### src/rtl/ps2_pkg.sv
// Shared definitions for the PS/2 command arbiter: FSM encoding and
// protocol byte constants.
package ps2_pkg;

  typedef enum logic [2:0] {
    IDLE,
    H_SEND,
    H_WAIT_SENT,
    H_WAIT_ACK,
    H_DONE,
    H_ERR
  } arb_state_t;

  localparam logic [7:0] PS2_ACK      = 8'hFA;
  localparam logic [7:0] PS2_RESEND   = 8'hFE;
  localparam logic [1:0] PS2_ERR_NONE = 2'b00;

endpackage

### src/rtl/ps2_timeout_ctr.sv
// Saturating cycle counter. Expired flags the enabled cycle on which the
// count reaches LIMIT, so the owner reacts exactly LIMIT cycles after clear.
module ps2_timeout_ctr #(
  parameter int WIDTH = 24,
  parameter int LIMIT = 2000000
) (
  input  logic CLK,
  input  logic RESET,
  input  logic clr,
  input  logic en,
  output logic expired
);

  logic [WIDTH-1:0] count;

  always_ff @(posedge CLK or posedge RESET) begin
    if (RESET) begin
      count <= '0;
    end else if (clr) begin
      count <= '0;
    end else if (en && (count != '1)) begin
      count <= count + 1'b1;
    end
  end

  assign expired = en && !clr && (count >= WIDTH'(LIMIT - 1));

endmodule

### src/rtl/ps2_cmd_arbiter.sv
// Shares the PS/2 transmitter/receiver between the mouse master SM and a
// host command channel that runs command/ack/argument/ack transactions.
module ps2_cmd_arbiter
  import ps2_pkg::*;
#(
  parameter int ACK_TIMEOUT   = 2000000,
  parameter int RETRY_MAX     = 2,
  parameter int WINDOW_CYCLES = 50000
) (
  input  logic       CLK,
  input  logic       RESET,
  input  logic       SM_SEND_BYTE,
  input  logic [7:0] SM_BYTE_TO_SEND,
  output logic       SM_BYTE_SENT,
  input  logic       SM_READ_ENABLE,
  output logic       SM_BYTE_READY,
  input  logic       SM_PKT_DONE,
  output logic       TX_SEND_BYTE,
  output logic [7:0] TX_BYTE,
  input  logic       TX_BYTE_SENT,
  input  logic [7:0] RX_BYTE_READ,
  input  logic [1:0] RX_ERROR_CODE,
  input  logic       RX_BYTE_READY,
  output logic       RX_READ_ENABLE,
  input  logic       HOST_REQ,
  input  logic [7:0] HOST_CMD,
  input  logic       HOST_HAS_ARG,
  input  logic [7:0] HOST_ARG,
  output logic       HOST_BUSY,
  output logic       HOST_DONE,
  output logic       HOST_ERR
);

  localparam int WW = $clog2(WINDOW_CYCLES + 1);
  localparam int RW = $clog2(RETRY_MAX + 2);

  arb_state_t    state;
  logic          link_up;
  logic [WW-1:0] window_ctr;
  logic [7:0]    cmd_q;
  logic [7:0]    arg_q;
  logic          has_arg_q;
  logic          phase;
  logic [RW-1:0] retry;
  logic          tx_send_q;
  logic [7:0]    tx_byte_q;
  logic          rx_rd_q;
  logic          busy_q;
  logic          done_q;
  logic          err_q;

  logic       host_active;
  logic       grant;
  logic       rx_good;
  logic [7:0] cur_byte;
  logic       to_clr;
  logic       to_en;
  logic       to_expired;

  assign host_active = (state != IDLE);
  assign grant       = (state == IDLE) && HOST_REQ && link_up &&
                       (window_ctr != '0) && !SM_SEND_BYTE;
  assign rx_good     = (RX_ERROR_CODE == PS2_ERR_NONE);
  assign cur_byte    = phase ? arg_q : cmd_q;

  // Each wait (byte-sent, then ack) gets its own full timeout budget.
  assign to_clr = (state == H_SEND) || ((state == H_WAIT_SENT) && TX_BYTE_SENT);
  assign to_en  = (state == H_WAIT_SENT) || (state == H_WAIT_ACK);

  ps2_timeout_ctr #(
    .WIDTH (24),
    .LIMIT (ACK_TIMEOUT)
  ) u_timeout (
    .CLK     (CLK),
    .RESET   (RESET),
    .clr     (to_clr),
    .en      (to_en),
    .expired (to_expired)
  );

  assign TX_SEND_BYTE   = tx_send_q;
  assign TX_BYTE        = tx_byte_q;
  assign SM_BYTE_SENT   = host_active ? 1'b0 : TX_BYTE_SENT;
  assign SM_BYTE_READY  = host_active ? 1'b0 : RX_BYTE_READY;
  assign RX_READ_ENABLE = (SM_READ_ENABLE && !host_active) || rx_rd_q;
  assign HOST_BUSY      = busy_q;
  assign HOST_DONE      = done_q;
  assign HOST_ERR       = err_q;

  always_ff @(posedge CLK or posedge RESET) begin
    if (RESET) begin
      link_up    <= 1'b0;
      window_ctr <= '0;
    end else if (SM_PKT_DONE) begin
      link_up    <= 1'b1;
      window_ctr <= WW'(WINDOW_CYCLES);
    end else if (window_ctr != '0) begin
      window_ctr <= window_ctr - 1'b1;
    end
  end

  // NOTE: sequential state uses <= so every register samples pre-edge values;
  // blocking here would let later statements see already-updated state.
  always_ff @(posedge CLK or posedge RESET) begin
    if (RESET) begin
      state     <= IDLE;
      cmd_q     <= '0;
      arg_q     <= '0;
      has_arg_q <= 1'b0;
      phase     <= 1'b0;
      retry     <= '0;
      tx_send_q <= 1'b0;
      tx_byte_q <= '0;
      rx_rd_q   <= 1'b0;
      busy_q    <= 1'b0;
      done_q    <= 1'b0;
      err_q     <= 1'b0;
    end else begin
      tx_send_q <= 1'b0;
      rx_rd_q   <= 1'b0;
      done_q    <= 1'b0;
      err_q     <= 1'b0;
      case (state)
        IDLE: begin
          tx_send_q <= SM_SEND_BYTE;
          tx_byte_q <= SM_BYTE_TO_SEND;
          if (grant) begin
            cmd_q     <= HOST_CMD;
            arg_q     <= HOST_ARG;
            has_arg_q <= HOST_HAS_ARG;
            phase     <= 1'b0;
            retry     <= '0;
            busy_q    <= 1'b1;
            tx_send_q <= 1'b1;
            tx_byte_q <= HOST_CMD;
            state     <= H_SEND;
          end
        end
        H_SEND: state <= H_WAIT_SENT;
        H_WAIT_SENT: begin
          if (TX_BYTE_SENT) begin
            state <= H_WAIT_ACK;
          end else if (to_expired) begin
            err_q  <= 1'b1;
            busy_q <= 1'b0;
            state  <= H_ERR;
          end
        end
        H_WAIT_ACK: begin
          if (RX_BYTE_READY) begin
            rx_rd_q <= 1'b1;
            if (rx_good && (RX_BYTE_READ == PS2_ACK)) begin
              if (!phase && has_arg_q) begin
                phase     <= 1'b1;
                retry     <= '0;
                tx_send_q <= 1'b1;
                tx_byte_q <= arg_q;
                state     <= H_SEND;
              end else begin
                done_q <= 1'b1;
                busy_q <= 1'b0;
                state  <= H_DONE;
              end
            end else if (rx_good && (RX_BYTE_READ == PS2_RESEND) &&
                         (retry < RW'(RETRY_MAX))) begin
              retry     <= retry + 1'b1;
              tx_send_q <= 1'b1;
              tx_byte_q <= cur_byte;
              state     <= H_SEND;
            end else begin
              err_q  <= 1'b1;
              busy_q <= 1'b0;
              state  <= H_ERR;
            end
          end else if (to_expired) begin
            err_q  <= 1'b1;
            busy_q <= 1'b0;
            state  <= H_ERR;
          end
        end
        H_DONE, H_ERR: begin
          phase <= 1'b0;
          retry <= '0;
          state <= IDLE;
        end
        default: state <= IDLE;
      endcase
    end
  end

endmodule

### config.mk
export PLATFORM = asap7
export DESIGN_NAME = ps2_cmd_arbiter
export DESIGN_NICKNAME = d
export VERILOG_FILES = /design/src/rtl/ps2_pkg.sv /design/src/rtl/ps2_timeout_ctr.sv /design/src/rtl/ps2_cmd_arbiter.sv
export SDC_FILE = /design/constraint.sdc
export NUM_CORES = 1
export LEC_CHECK = 0
export BUFFER_PORTS_ARGS = -buffer_cell BUFx2_ASAP7_75t_R
export CORE_UTILIZATION = 50
export CORNER = BC
export DETAILED_ROUTE_END_ITERATION = 8
export PLACE_DENSITY = 0.74
export RECOVER_POWER = 25
export SKIP_CTS_REPAIR_TIMING = 1
export SKIP_LAST_GASP = 1
export SLEW_MARGIN = 20
export SYNTH_ARGS = -nofsm -noshare
export SYNTH_HDL_FRONTEND = slang
export SYNTH_SLANG_ARGS = --single-unit
### constraint.sdc
# times in ps, capacitances in fF
create_clock -name CLK -period 230 [get_ports CLK]
set_input_delay 23 -clock CLK [delete_from_list [all_inputs] [get_ports CLK]]
set_output_delay 23 -clock CLK [all_outputs]
set_load 2 [all_outputs]
### Yosys cells after proc, flatten, opt, wreduce, memory -nomap -nowiden

Cells that the tools add are included.

| storage, ports and cells | value |
|---|---|
| logic and storage cells | 130 |
| bits in registers | 77 |
| bits of input ports | 43 |
| output and inout bits | 15 |

| operators by class | value |
|---|---|
| equality and inequality tests | 17 |
| $add $sub $neg | 3 |
| order comparisons | 2 |
| muxes and demuxes | 58 |
| reductions and logical operators | 35 |

Operator list:

| kind | count |
|---|---|
| two-way mux 24 bit | 2 |
| two-way mux 8 bit | 6 |
| two-way mux 16 bit | 2 |
| two-way mux 1 bit | 29 |
| adder 24 x 1 -> 24 bit (second input constant) | 1 |
| greater-or-equal comparator 24 x 21 -> 1 bit (second input constant) | 1 |
| != test 24 bit (second input constant) | 1 |
| two-way mux 3 bit | 7 |
| == test 8 bit (second input constant) | 2 |
| case mux 8 bit (2 select lines) | 1 |
| nonzero test 16 bit | 1 |
| subtractor 16 x 1 -> 16 bit (second input constant) | 1 |
| AND reduction 5 bit | 3 |
| logical AND 1 bit | 13 |
| case mux 3 bit (4 select lines) | 1 |
| two-way mux 2 bit | 5 |
| nonzero test 3 bit | 3 |
| != test 4 bit (second input constant) | 2 |
| == test 3 x 2 -> 1 bit (second input constant) | 2 |
| == test 3 bit (second input constant) | 2 |
| != test 2 bit (second input constant) | 3 |
| case mux 1 bit (3 select lines) | 2 |
| case mux 2 bit (3 select lines) | 1 |
| nonzero test 2 bit | 3 |
| 14 further kinds | 21 |

### Longest topological paths before layout

Gate-level depths: netlist of run 1.

| logic depth | value |
|---|---|
| depth after elaboration | 9 |
| gate-level depth with buffers | 7 |
| mapped depth without buffers | 5 |

### Hierarchy

A second synthesis of run 1 with hierarchy kept.

| second synthesis, totals | value |
|---|---|
| cell total of the unflattened synthesis | 482 |
| area total of the unflattened synthesis | 68.628 sq um |

By module, submodules not included:

| module | area an instance (sq um) | times used | cells each | seq. area each (sq um) |
|---|---|---|---|---|
| ps2_cmd_arbiter | 47.793 | 1 | 344 | 20.091 |
| ps2_timeout_ctr | 20.835 | 1 | 138 | 9.098 |

### Worst setup path after synthesis of run 1

No wires, ideal clock.

| timing path | value |
|---|---|
| kind | register -> register |
| start point | register u_timeout.count[0] |
| end point | register u_timeout.count[18] |
| stages on the path, launching flop included | 8 |
| period minus slack after synthesis | 234.6 ps |
| setup slack | -4.6 ps |
| arrival time | 219.5 ps |
| path buffers | 2 |
| setup time | 15.1 ps |
| data required time | 214.9 ps |
| cell sequence | DFFASRHQNx1 > OR5x1 > OR4x1 > BUFx6f > OR4x1 > BUFx6f > OR3x1 > AOI21x1 |

| between the ends | value |
|---|---|
| word-level cells in the longest chain between the ends | 3 |
| elaborated cells on any way between the ends | 6 |
| those cells by class | add/sub (1); eq/ne (1); mux (2); reduce/logical (2) |

Ends and longest elaborated chain:

| what | RTL line | source |
|---|---|---|
| start, declared | ps2_timeout_ctr.sv:14 | `logic [WIDTH-1:0] count;` |
| start signal, assigned | ps2_timeout_ctr.sv:22 | `count <= count + 1'b1;` |
| adder 24 x 1 -> 24 bit or != test 24 bit (tied branches) | ps2_timeout_ctr.sv:22, ps2_timeout_ctr.sv:21 |  |
| two-way mux 24 bit or logical AND 1 bit (tied branches) | ps2_timeout_ctr.sv:21 | `end else if (en && (count != '1)) begin` |
| two-way mux 24 bit or nonzero test 2 bit (tied branches) | - |  |

Parallel ways exist; a longest one is shown, timed or not. The select of a mux whose other input is x is not followed.
A chain may end at the register's enable or synchronous reset.

### Worst setup path in the final report of run 1

| timing path | value |
|---|---|
| start point | register window_ctr[9] |
| end point | register tx_byte_q[1] (netlist: TX_BYTE[1]) |

| between the ends | value |
|---|---|
| word-level cells in the longest chain between the ends | 5 |

Ends and longest elaborated chain:

| what | RTL line | source |
|---|---|---|
| start, declared | ps2_cmd_arbiter.sv:39 | `logic [WW-1:0] window_ctr;` |
| start signal, assigned | ps2_cmd_arbiter.sv:96 | `window_ctr <= WW'(WINDOW_CYCLES);` |
| start signal, assigned | ps2_cmd_arbiter.sv:98 | `window_ctr <= window_ctr - 1'b1;` |
| nonzero test 16 bit | ps2_cmd_arbiter.sv:62 | `(window_ctr != '0) && !SM_SEND_BYTE;` |
| logical AND 1 bit | ps2_cmd_arbiter.sv:61 | `assign grant = (state == IDLE) && HOST_REQ && link_up &&` |
| logical AND 1 bit | ps2_cmd_arbiter.sv:62 |  |
| two-way mux 8 bit | ps2_cmd_arbiter.sv:127 | `if (grant) begin` |
| case mux 8 bit (2 select lines) | ps2_cmd_arbiter.sv:123 | `case (state)` |
| end signal, assigned | ps2_cmd_arbiter.sv:157 | `tx_byte_q <= arg_q;` |
| end signal, assigned | ps2_cmd_arbiter.sv:168 | `tx_byte_q <= cur_byte;` |
| end, declared | ps2_cmd_arbiter.sv:46 | `logic [7:0] tx_byte_q;` |

No other way between the ends.

==> flow_summary.ini, run 1 <==
[yosys]
yosys.area.top_type = DFFASRHQNx1
synth_xor_area_share_pct = 1.956
ys_ff_latch = 77
synthAdderAreaFrac_pct = 0
synth_area_sq_um = 65.61
synth_area_leaders = DFFASRHQNx1 (44%), OA21x2 (5.0%), NAND2x1 (4.7%), OAI21x1 (3.9%), INVx1 (3.5%)
synth_comb_area_leader = compound AO/OA/AOI/OAI gates
synthTopCellsByCount = DFFASRHQNx1 (77), INVx1 (53), NAND2x1 (35), OA21x2 (32), OR3x1 (23)
synth_top_area_share_pct = 44.49
synth_compound_area_share_pct = 25.07
yosysSeqAreaShare_pct = 44.49
avgSynthCellArea_sq_um = 0.1465
synth.most_common_cell = DFFASRHQNx1
synth_ff_type = DFFASRHQNx1
ys_types = 38
synthArstFlopShare_pct = 100.0
yosys_warnings = 1
synthCells = 448
synthSimpleGateAreaFrac_pct = 21.84

[critical_path]
crit_path_start_kind = flop
cp.arrival_ps = 269
end_kind = flop
required_ps = 275
cp_max_fo = 12
crit_type = reg -> reg

[sta]
fin_worst_skew_ps = 3.237
finalSetupViolCount = 0
worst_pin_slew_ps = 278.6
whs_ps = 5.673
worst_slack_ps = 5.377
fmax_ghz = 4.452
hold_viol_final = 0
fin_setup_tns_ps = 0
rsz0062_at_grt = false
slew_violations = 0
fin_crit_sh_pct = 97.66
relSlewSlack_pct = 12.94
fin_crit_ps = 224.6

[cells_and_area]
design_area_sq_um = 81.12
nets = 680
n_antenna_cell = 0
num-fill-cells = 644
final_util_pct = 62.78
instances_no_fill = 726
drive_gt1_share_pct = 37.38
area_growth_pct = 23.64

[placement]
place_hpwl_microns = 947.3
dp_cells = 672
io_buffers = 57
dp_slack_ps = 8.574
place_area_sq_um = 76.47
gp_congestion = 0.5496

[global_route]
m4_usage_pct = 2.818
grt_pass1_vias = 4616
grt_usage_pct = 9.202
grt_pass1_wl_microns = 2138
grt_use_m2_pct = 20.20
grt_busiest_layer = M2
m3_usage_pct = 18.82
grt_max_degree = 78
grt-ovfl-total = 0

[routing]
drc = 0
detail_route.wl_per_cell_microns = 1.826
drtIter0Drc = 132
drt-m2-wl_microns = 484
vias = 5063
postRouteWirelength_microns = 1326
m4_length_microns = 128
dr.pass1.iters = 4
wl_m3_microns = 676
final_antenna_net_count = 0
viasPerCell = 6.974

[floorplan]
die_area_sq_um = 181.0
io_pins = 58
rows = 42
core_sq_um = 129.2
die_h_microns = 13.46
die_w_microns = 13.46
initial_core_util_pct = 50.78

[clock_tree]
cts_max_level = 3
clkSinkCount = 77
clk_latency_ps = 49
cts_made_buffers = 9
cts_tree = built
cts_buffer_depth = 2
cts_root_buffer = BUFx4
clk_pin_slew_ps = 19

[flow_run]
cap_viol_max_count = 0

[hold_path]
hold_class = in -> reg

[power]
power_per_cell_area_nw_per_um2 = 22900
p_total_mw = 1.858
leakage_nw = 40.49
ir_drop_mv = 6.602

[status]
status = finished clean
[layout by cell type (no fill, tap or decap), types with 2 or more instances in the layout]
cell type	Yosys	routed
AND2x2	18	18
AND3x1	15	15
AND3x2	2	2
AND4x1	6	6
AND5x1	4	4
AO21x1	21	21
AO221x1	3	3
AO222x2	7	7
AO31x2	3	3
AOI211x1	2	2
AOI21x1	16	16
AOI221x1	2	2
AOI22x1	7	7
BUFx12	0	3
BUFx2	21	96
BUFx3	2	30
BUFx4	0	9
DFFASRHQNx1	77	77
INVx1	53	52
INVx3	0	2
INVx4	0	2
NAND2x1	35	35
NAND3x1	4	4
NOR2x1	8	8
NOR3x1	3	3
OA211x2	14	14
OA21x2	32	32
OA31x2	3	3
OAI21x1	22	22
OR2x2	5	5
OR3x1	23	23
OR4x1	13	12
OR4x2	1	2
OR5x1	11	11
TIEHIx1	1	77
XNOR2x2	5	5
XOR2x2	3	3
[registers in the layout, summed over array words and instances (netlist names), 2 cells and up]
| name | flops |
|---|---|
| TX_BYTE | 8 |
| arg_q | 8 |
| cmd_q | 8 |
| retry | 2 |
| state | 3 |
| u_timeout.count | 24 |
| window_ctr | 16 |
[final timing paths]
| check | start | to | slack [ps] | cells after the start |
|---|---|---|---|---|
| worst max-delay path | window_ctr[9] | TX_BYTE[1] | 5 | 5 |
| worst min-delay path | SM_SEND_BYTE | TX_SEND_BYTE | 6 | 3 |
| worst max register to register | window_ctr[9] | TX_BYTE[1] | 5 | 5 |
| worst min register to register | link_up | link_up | 36 | 1 |
| max in group asynchronous | RESET | arg_q[2] | 122 | 4 |
| min in group asynchronous | RESET | u_timeout.count[5] | 44 | 4 |
[logic make-up after synthesis]
logic type	after synthesis
buf+inv	78
compound gates	135
simple gates	149
xor+xnor	8
flops	77
other cells	1
[worst max-delay path, stage by stage, from the launching register on]
cell	delay [ps]
DFFASRHQNx1	48
AND5x1	39
AND4x1	40
NOR2x1	40
AO21x1	24
AO222x2	28
[power breakdown]
part / internal [mW] / switching (mW) / total [mW]
registers: 0.564 / 0.0842 / 0.649
clock network: 0.191 / 0.186 / 0.377
logic: 0.413 / 0.419 / 0.832
[area by class of cell]
type | count | area (sq um) | area share, %
inverters | 53 | 2.333 | 2.876
multi-input cells | 292 | 32.08 | 39.54
tie cells | 77 | 3.368 | 4.152
clock inverters | 4 | 0.3208 | 0.3954
well taps | 84 | 2.449 | 3.019
repair buffers | 127 | 9.769 | 12.04
flip-flops and latches | 77 | 29.19 | 35.98
clock buffers | 12 | 1.618 | 1.995
[per-layer routing]
metal	share of wire [%]	vias up
M7	0	-
M3	51	305
M6	0	0
M5	2.8	0
M4	9.7	37
M1	-	1901
M2	37	2820
Note: power is estimated with default switching activity, not from simulation.
==> inputs of run 2 (changes only) <==
- PLACE_DENSITY: 0.74 -> 0.72
- clock period: 230 -> 250 ps (I/O delays scaled with it)
==> run 2 against run 1 <==
Compared with the run above: via count shrank 3.5%; power down 12%; clock skew is 0.48 ps higher; largest cell class unchanged.
==> flow_summary.ini, run 2 (synthesis results as in run 1) <==
[floorplan]
core_sq_um = 129.2
rows = 42
die_area_sq_um = 181.0
die_w_microns = 13.46
io_pins = 58
die_h_microns = 13.46
initial_core_util_pct = 50.78

[cells_and_area]
final_util_pct = 61.26
largest_reg_flops = 24
area_growth_pct = 20.64
largest_register = u_timeout.count
largestRegisters = u_timeout.count x24, window_ctr x16
nets = 661
num-fill-cells = 698
drive_gt1_share_pct = 35.15
ff_latch_area_sq_um = 29.19
final_cell_mix = BUFx2 (87), DFFASRHQNx1 (77), TIEHIx1 (77)
layout_commonest_cell = BUFx2
instances_no_fill = 707
multi_input_area_sq_um = 32.06
n_antenna_cell = 0

[power]
p_total_mw = 1.626
leakage_nw = 38.18
power_per_cell_area_nw_per_um2 = 20540
ir_drop_mv = 6.451

[critical_path]
crit_path_start_kind = flop
slowest_stage = AND3x1
cp_slowest_stage_delay_ps = 52
crit_path_start = state[2]
required_ps = 225
reg2reg_from = state[1]
cp.arrival_ps = 215
crit_type = reg -> out
critical-path-top-delay-family = simple AND/OR/NAND/NOR gates
end_kind = output pin
cp_max_fo = 14
path_cells = BUFx3 > AND3x1 > AND2x2 > BUFx2
cp_num_buf_inv = 2

[sta]
relSlewSlack_pct = 30.57
fin_worst_skew_ps = 3.720
worst_slack_ps = 9.631
finalSetupViolCount = 0
worst_pin_slew_ps = 222.2
fmax_ghz = 4.160
fin_crit_sh_pct = 96.15
rsz0062_at_grt = false
slew_violations = 0
fin_setup_tns_ps = 0
fin_crit_ps = 240.4
hold_viol_final = 0

[global_route]
grt-ovfl-total = 0
grt_max_degree = 36
grt_usage_pct = 8.999
grt_pass1_vias = 4579
grt_pass1_wl_microns = 2106

[routing]
final_antenna_net_count = 0
viasPerCell = 6.914
dr.pass1.iters = 3
drtIter0Drc = 127
drt-m2-wl_microns = 482
wl_m3_microns = 659
vias = 4888
drc = 0
postRouteWirelength_microns = 1287
detail_route.wl_per_cell_microns = 1.820
m4_length_microns = 101

[clock_tree]
cts_max_level = 3
clkSinkCount = 77
cts_made_buffers = 9
clk_pin_slew_ps = 21
cts_tree = built
cts_root_buffer = BUFx4
clk_latency_ps = 49
cts_buffer_depth = 2

[flow_run]
cap_viol_max_count = 0

[status]
status = finished clean

[hold_path]
hold_path.startpoint = SM_PKT_DONE
hold_class = in -> reg

[placement]
gp_congestion = 0.5166
dp_slack_ps = 21.28
place_hpwl_microns = 942.5
io_buffers = 57
dp_cells = 662
run 2: worst paths after layout:
check	to	slack, ps	cells past startpoint
worst max-delay path	SM_BYTE_READY	10	4
worst min-delay path	window_ctr[5]	1	3
worst max register to register	u_timeout.count[20]	14	5
worst min register to register	link_up	35	1
max in group asynchronous	TX_BYTE[0]	115	4
min in group asynchronous	u_timeout.count[6]	41	3
run 2: cell type report:
| cell class | count | area share (%) |
|---|---|---|
| multi-input cells | 292 | 40.50 |
| flip-flops and latches | 77 | 36.88 |
| repair buffers | 108 | 10.41 |
| tie cells | 77 | 4.255 |
| well taps | 84 | 3.094 |
| inverters | 53 | 2.929 |
| clock buffers | 9 | 1.160 |
| clock inverters | 7 | 0.7736 |
run 2: metrics by stage:
stage	area, sq um	hold slack (ps)
final	79.15	0.9543
after global routing	79.15	0.3447
after CTS	77.07	-13.44
after detailed placement	75.54	35.88
after global placement	75.54	35.99
after floorplan	68.93	29.54
run 2: where the power goes:
part | internal, mW | switching (mW)
Sequential | 0.518 | 0.0881
Combinational | 0.369 | 0.363
Clock | 0.104 | 0.184
Total | 0.991 | 0.635
run 2: routing by layer:
metal  part of all wire [%]  global-route usage (%)
M4                      7.8                   1.953
M3                       51                   18.53
M2                       37                   20.16
M6                        0                       0
M5                      3.3                   3.411
M7                        0                       0
run 2: worst register-to-register path, stage delays in order (launching register included):
cell and delay [ps]:
DFFASRHQNx1 68, INVx1 31, NAND2x1 23, OR4x1 56, OR3x1 34, AOI21x1 10
==> inputs of run 3 (changes only) <==
- PLACE_DENSITY: 0.72 -> 0.7
- SLEW_MARGIN: 20 -> 25
==> run 3 against run 2 <==
Compared with the run above: die area is the same; non-clock buffer count up 1; via count up 1.7%; routed wire length up 1.2%; sequential power about the same; first-iteration DRC count grew 9.4%; combinational power about the same; power up 0.58%; worst setup slack improved by 0.090 ps; core utilization up 0.068 points; cell count grew 0.14%; largest power group unchanged.
==> flow_summary.ini, run 3 (synthesis results as in run 1) <==
[floorplan]
core_sq_um = 129.2
die_h_microns = 13.46
die_w_microns = 13.46
rows = 42
initial_core_util_pct = 50.78
io_pins = 58
die_area_sq_um = 181.0

[placement]
io_buffers = 57
dp_cells = 659
place_area_sq_um = 75.33
place_hpwl_microns = 949.3
gp_congestion = 0.5351

[clock_tree]
clk_latency_ps = 49
cts_tree = built
clk_pin_slew_ps = 19
cts_made_buffers = 9
cts_root_buffer = BUFx4
clkSinkCount = 77
cts_buffer_depth = 2
cts_max_level = 3

[sta]
slew_violations = 0
finalSetupViolCount = 0
rsz0062_at_grt = false
hold_viol_final = 0
worst_pin_slew_ps = 233.8
fin_crit_sh_pct = 96.11
relSlewSlack_pct = 26.95
whs_ps = 3.067
fin_worst_skew_ps = 3.922
fin_crit_ps = 240.3
fmax_ghz = 4.162

[hold_path]
holdPathStages = 3
hold_class = in -> reg

[routing]
dr.pass1.iters = 3
wl_m3_microns = 654
postRouteWirelength_microns = 1302
drt-m2-wl_microns = 486
viasPerCell = 7.018
highest_layer = M5
drtIter0Drc = 139
vias = 4969
final_antenna_net_count = 0
drc = 0
m4_length_microns = 124
detail_route.wl_per_cell_microns = 1.839

[power]
leakage_nw = 38.12
power_per_cell_area_nw_per_um2 = 20640
ir_drop_mv = 6.479

[cells_and_area]
layout_commonest_cell = BUFx2
instances_no_fill = 708
ff_latch_area_sq_um = 29.19
largest_reg_flops = 24
final_cell_mix = BUFx2 (93), DFFASRHQNx1 (77), TIEHIx1 (77)
n_antenna_cell = 0
drive_gt1_share_pct = 35.42
multi_input_area_sq_um = 32.08
largestRegisters = u_timeout.count x24, window_ctr x16
nets = 662
num-fill-cells = 711
area_growth_pct = 20.78
design_area_sq_um = 79.24
final_util_pct = 61.33
largest_register = u_timeout.count

[critical_path]
required_ps = 285
end_kind = flop
slowest_stage = OR4x1
cp_max_fo = 10
crit_path_start_kind = flop
crit_type = reg -> reg
cp.arrival_ps = 275
crit_top_cell = OR4x1
cp_slowest_stage_delay_ps = 55
reg2reg_depth = 5
path_cells = OR5x1 > OR4x1 > OR4x1 > OR3x1 > AOI21x1

[global_route]
grt_pass1_wl_microns = 2151
grt_max_degree = 37
grt_pass1_vias = 4534
grt-ovfl-total = 0
grt_usage_pct = 9.246

[status]
status = finished clean

[flow_run]
cap_viol_max_count = 0
[run 3: layer usage]
metal  vias to the layer above  GRT usage [%]
M7                           -              0
M6                           0              0
M5                           0          2.947
M4                          37          2.507
M3                         294          18.94
M2                        2773          20.85
M1                        1865              -
[run 3: critical path, delay by kind of cell (launching register included)]
kind | cells | cell delay (ps)
DFF | 1 | 52
AOI/OAI and AO/OA | 1 | 10
and+or+nand+nor | 4 | 163
[run 3: power breakdown]
group	internal [mW]	total (mW)	switching, mW	leakage, nW
Sequential	0.518	0.607	0.0888	8.57
Clock	0.121	0.297	0.176	1.19
Combinational	0.367	0.731	0.364	28.4
[run 3: layout make-up]
| cell class | count | area share [%] |
|---|---|---|
| clock inverter | 5 | 0.5336 |
| clock buffer | 11 | 1.472 |
| multi-input combinational | 292 | 40.48 |
| tap | 84 | 3.091 |
| sequential | 77 | 36.84 |
| tie | 77 | 4.250 |
| inverter | 53 | 2.925 |
| timing repair buffer | 109 | 10.41 |
[run 3: final timing paths]
| check | startpoint | endpoint | slack (ps) |
|---|---|---|---|
| max | u_timeout.count[2] | u_timeout.count[20] | 10 |
| min reg2reg | link_up | link_up | 36 |
| max in group asynchronous | RESET | TX_BYTE[5] | 104 |
| max reg2reg | u_timeout.count[2] | u_timeout.count[20] | 10 |
| min in group asynchronous | RESET | u_timeout.count[6] | 33 |
| min | HOST_CMD[4] | cmd_q[4] | 3 |
[run 3: stage by stage]
step           worst slack (ps)  setup TNS, ps  total power, mW
6_report                  9.721              0            1.635
5_1_grt                   1.303              0            1.695
4_1_cts                  -8.024         -19.48            1.629
3_5_place_dp              13.73              0            1.338
3_3_place_gp              16.17              0            1.329
2_1_floorplan             15.42              0            1.204
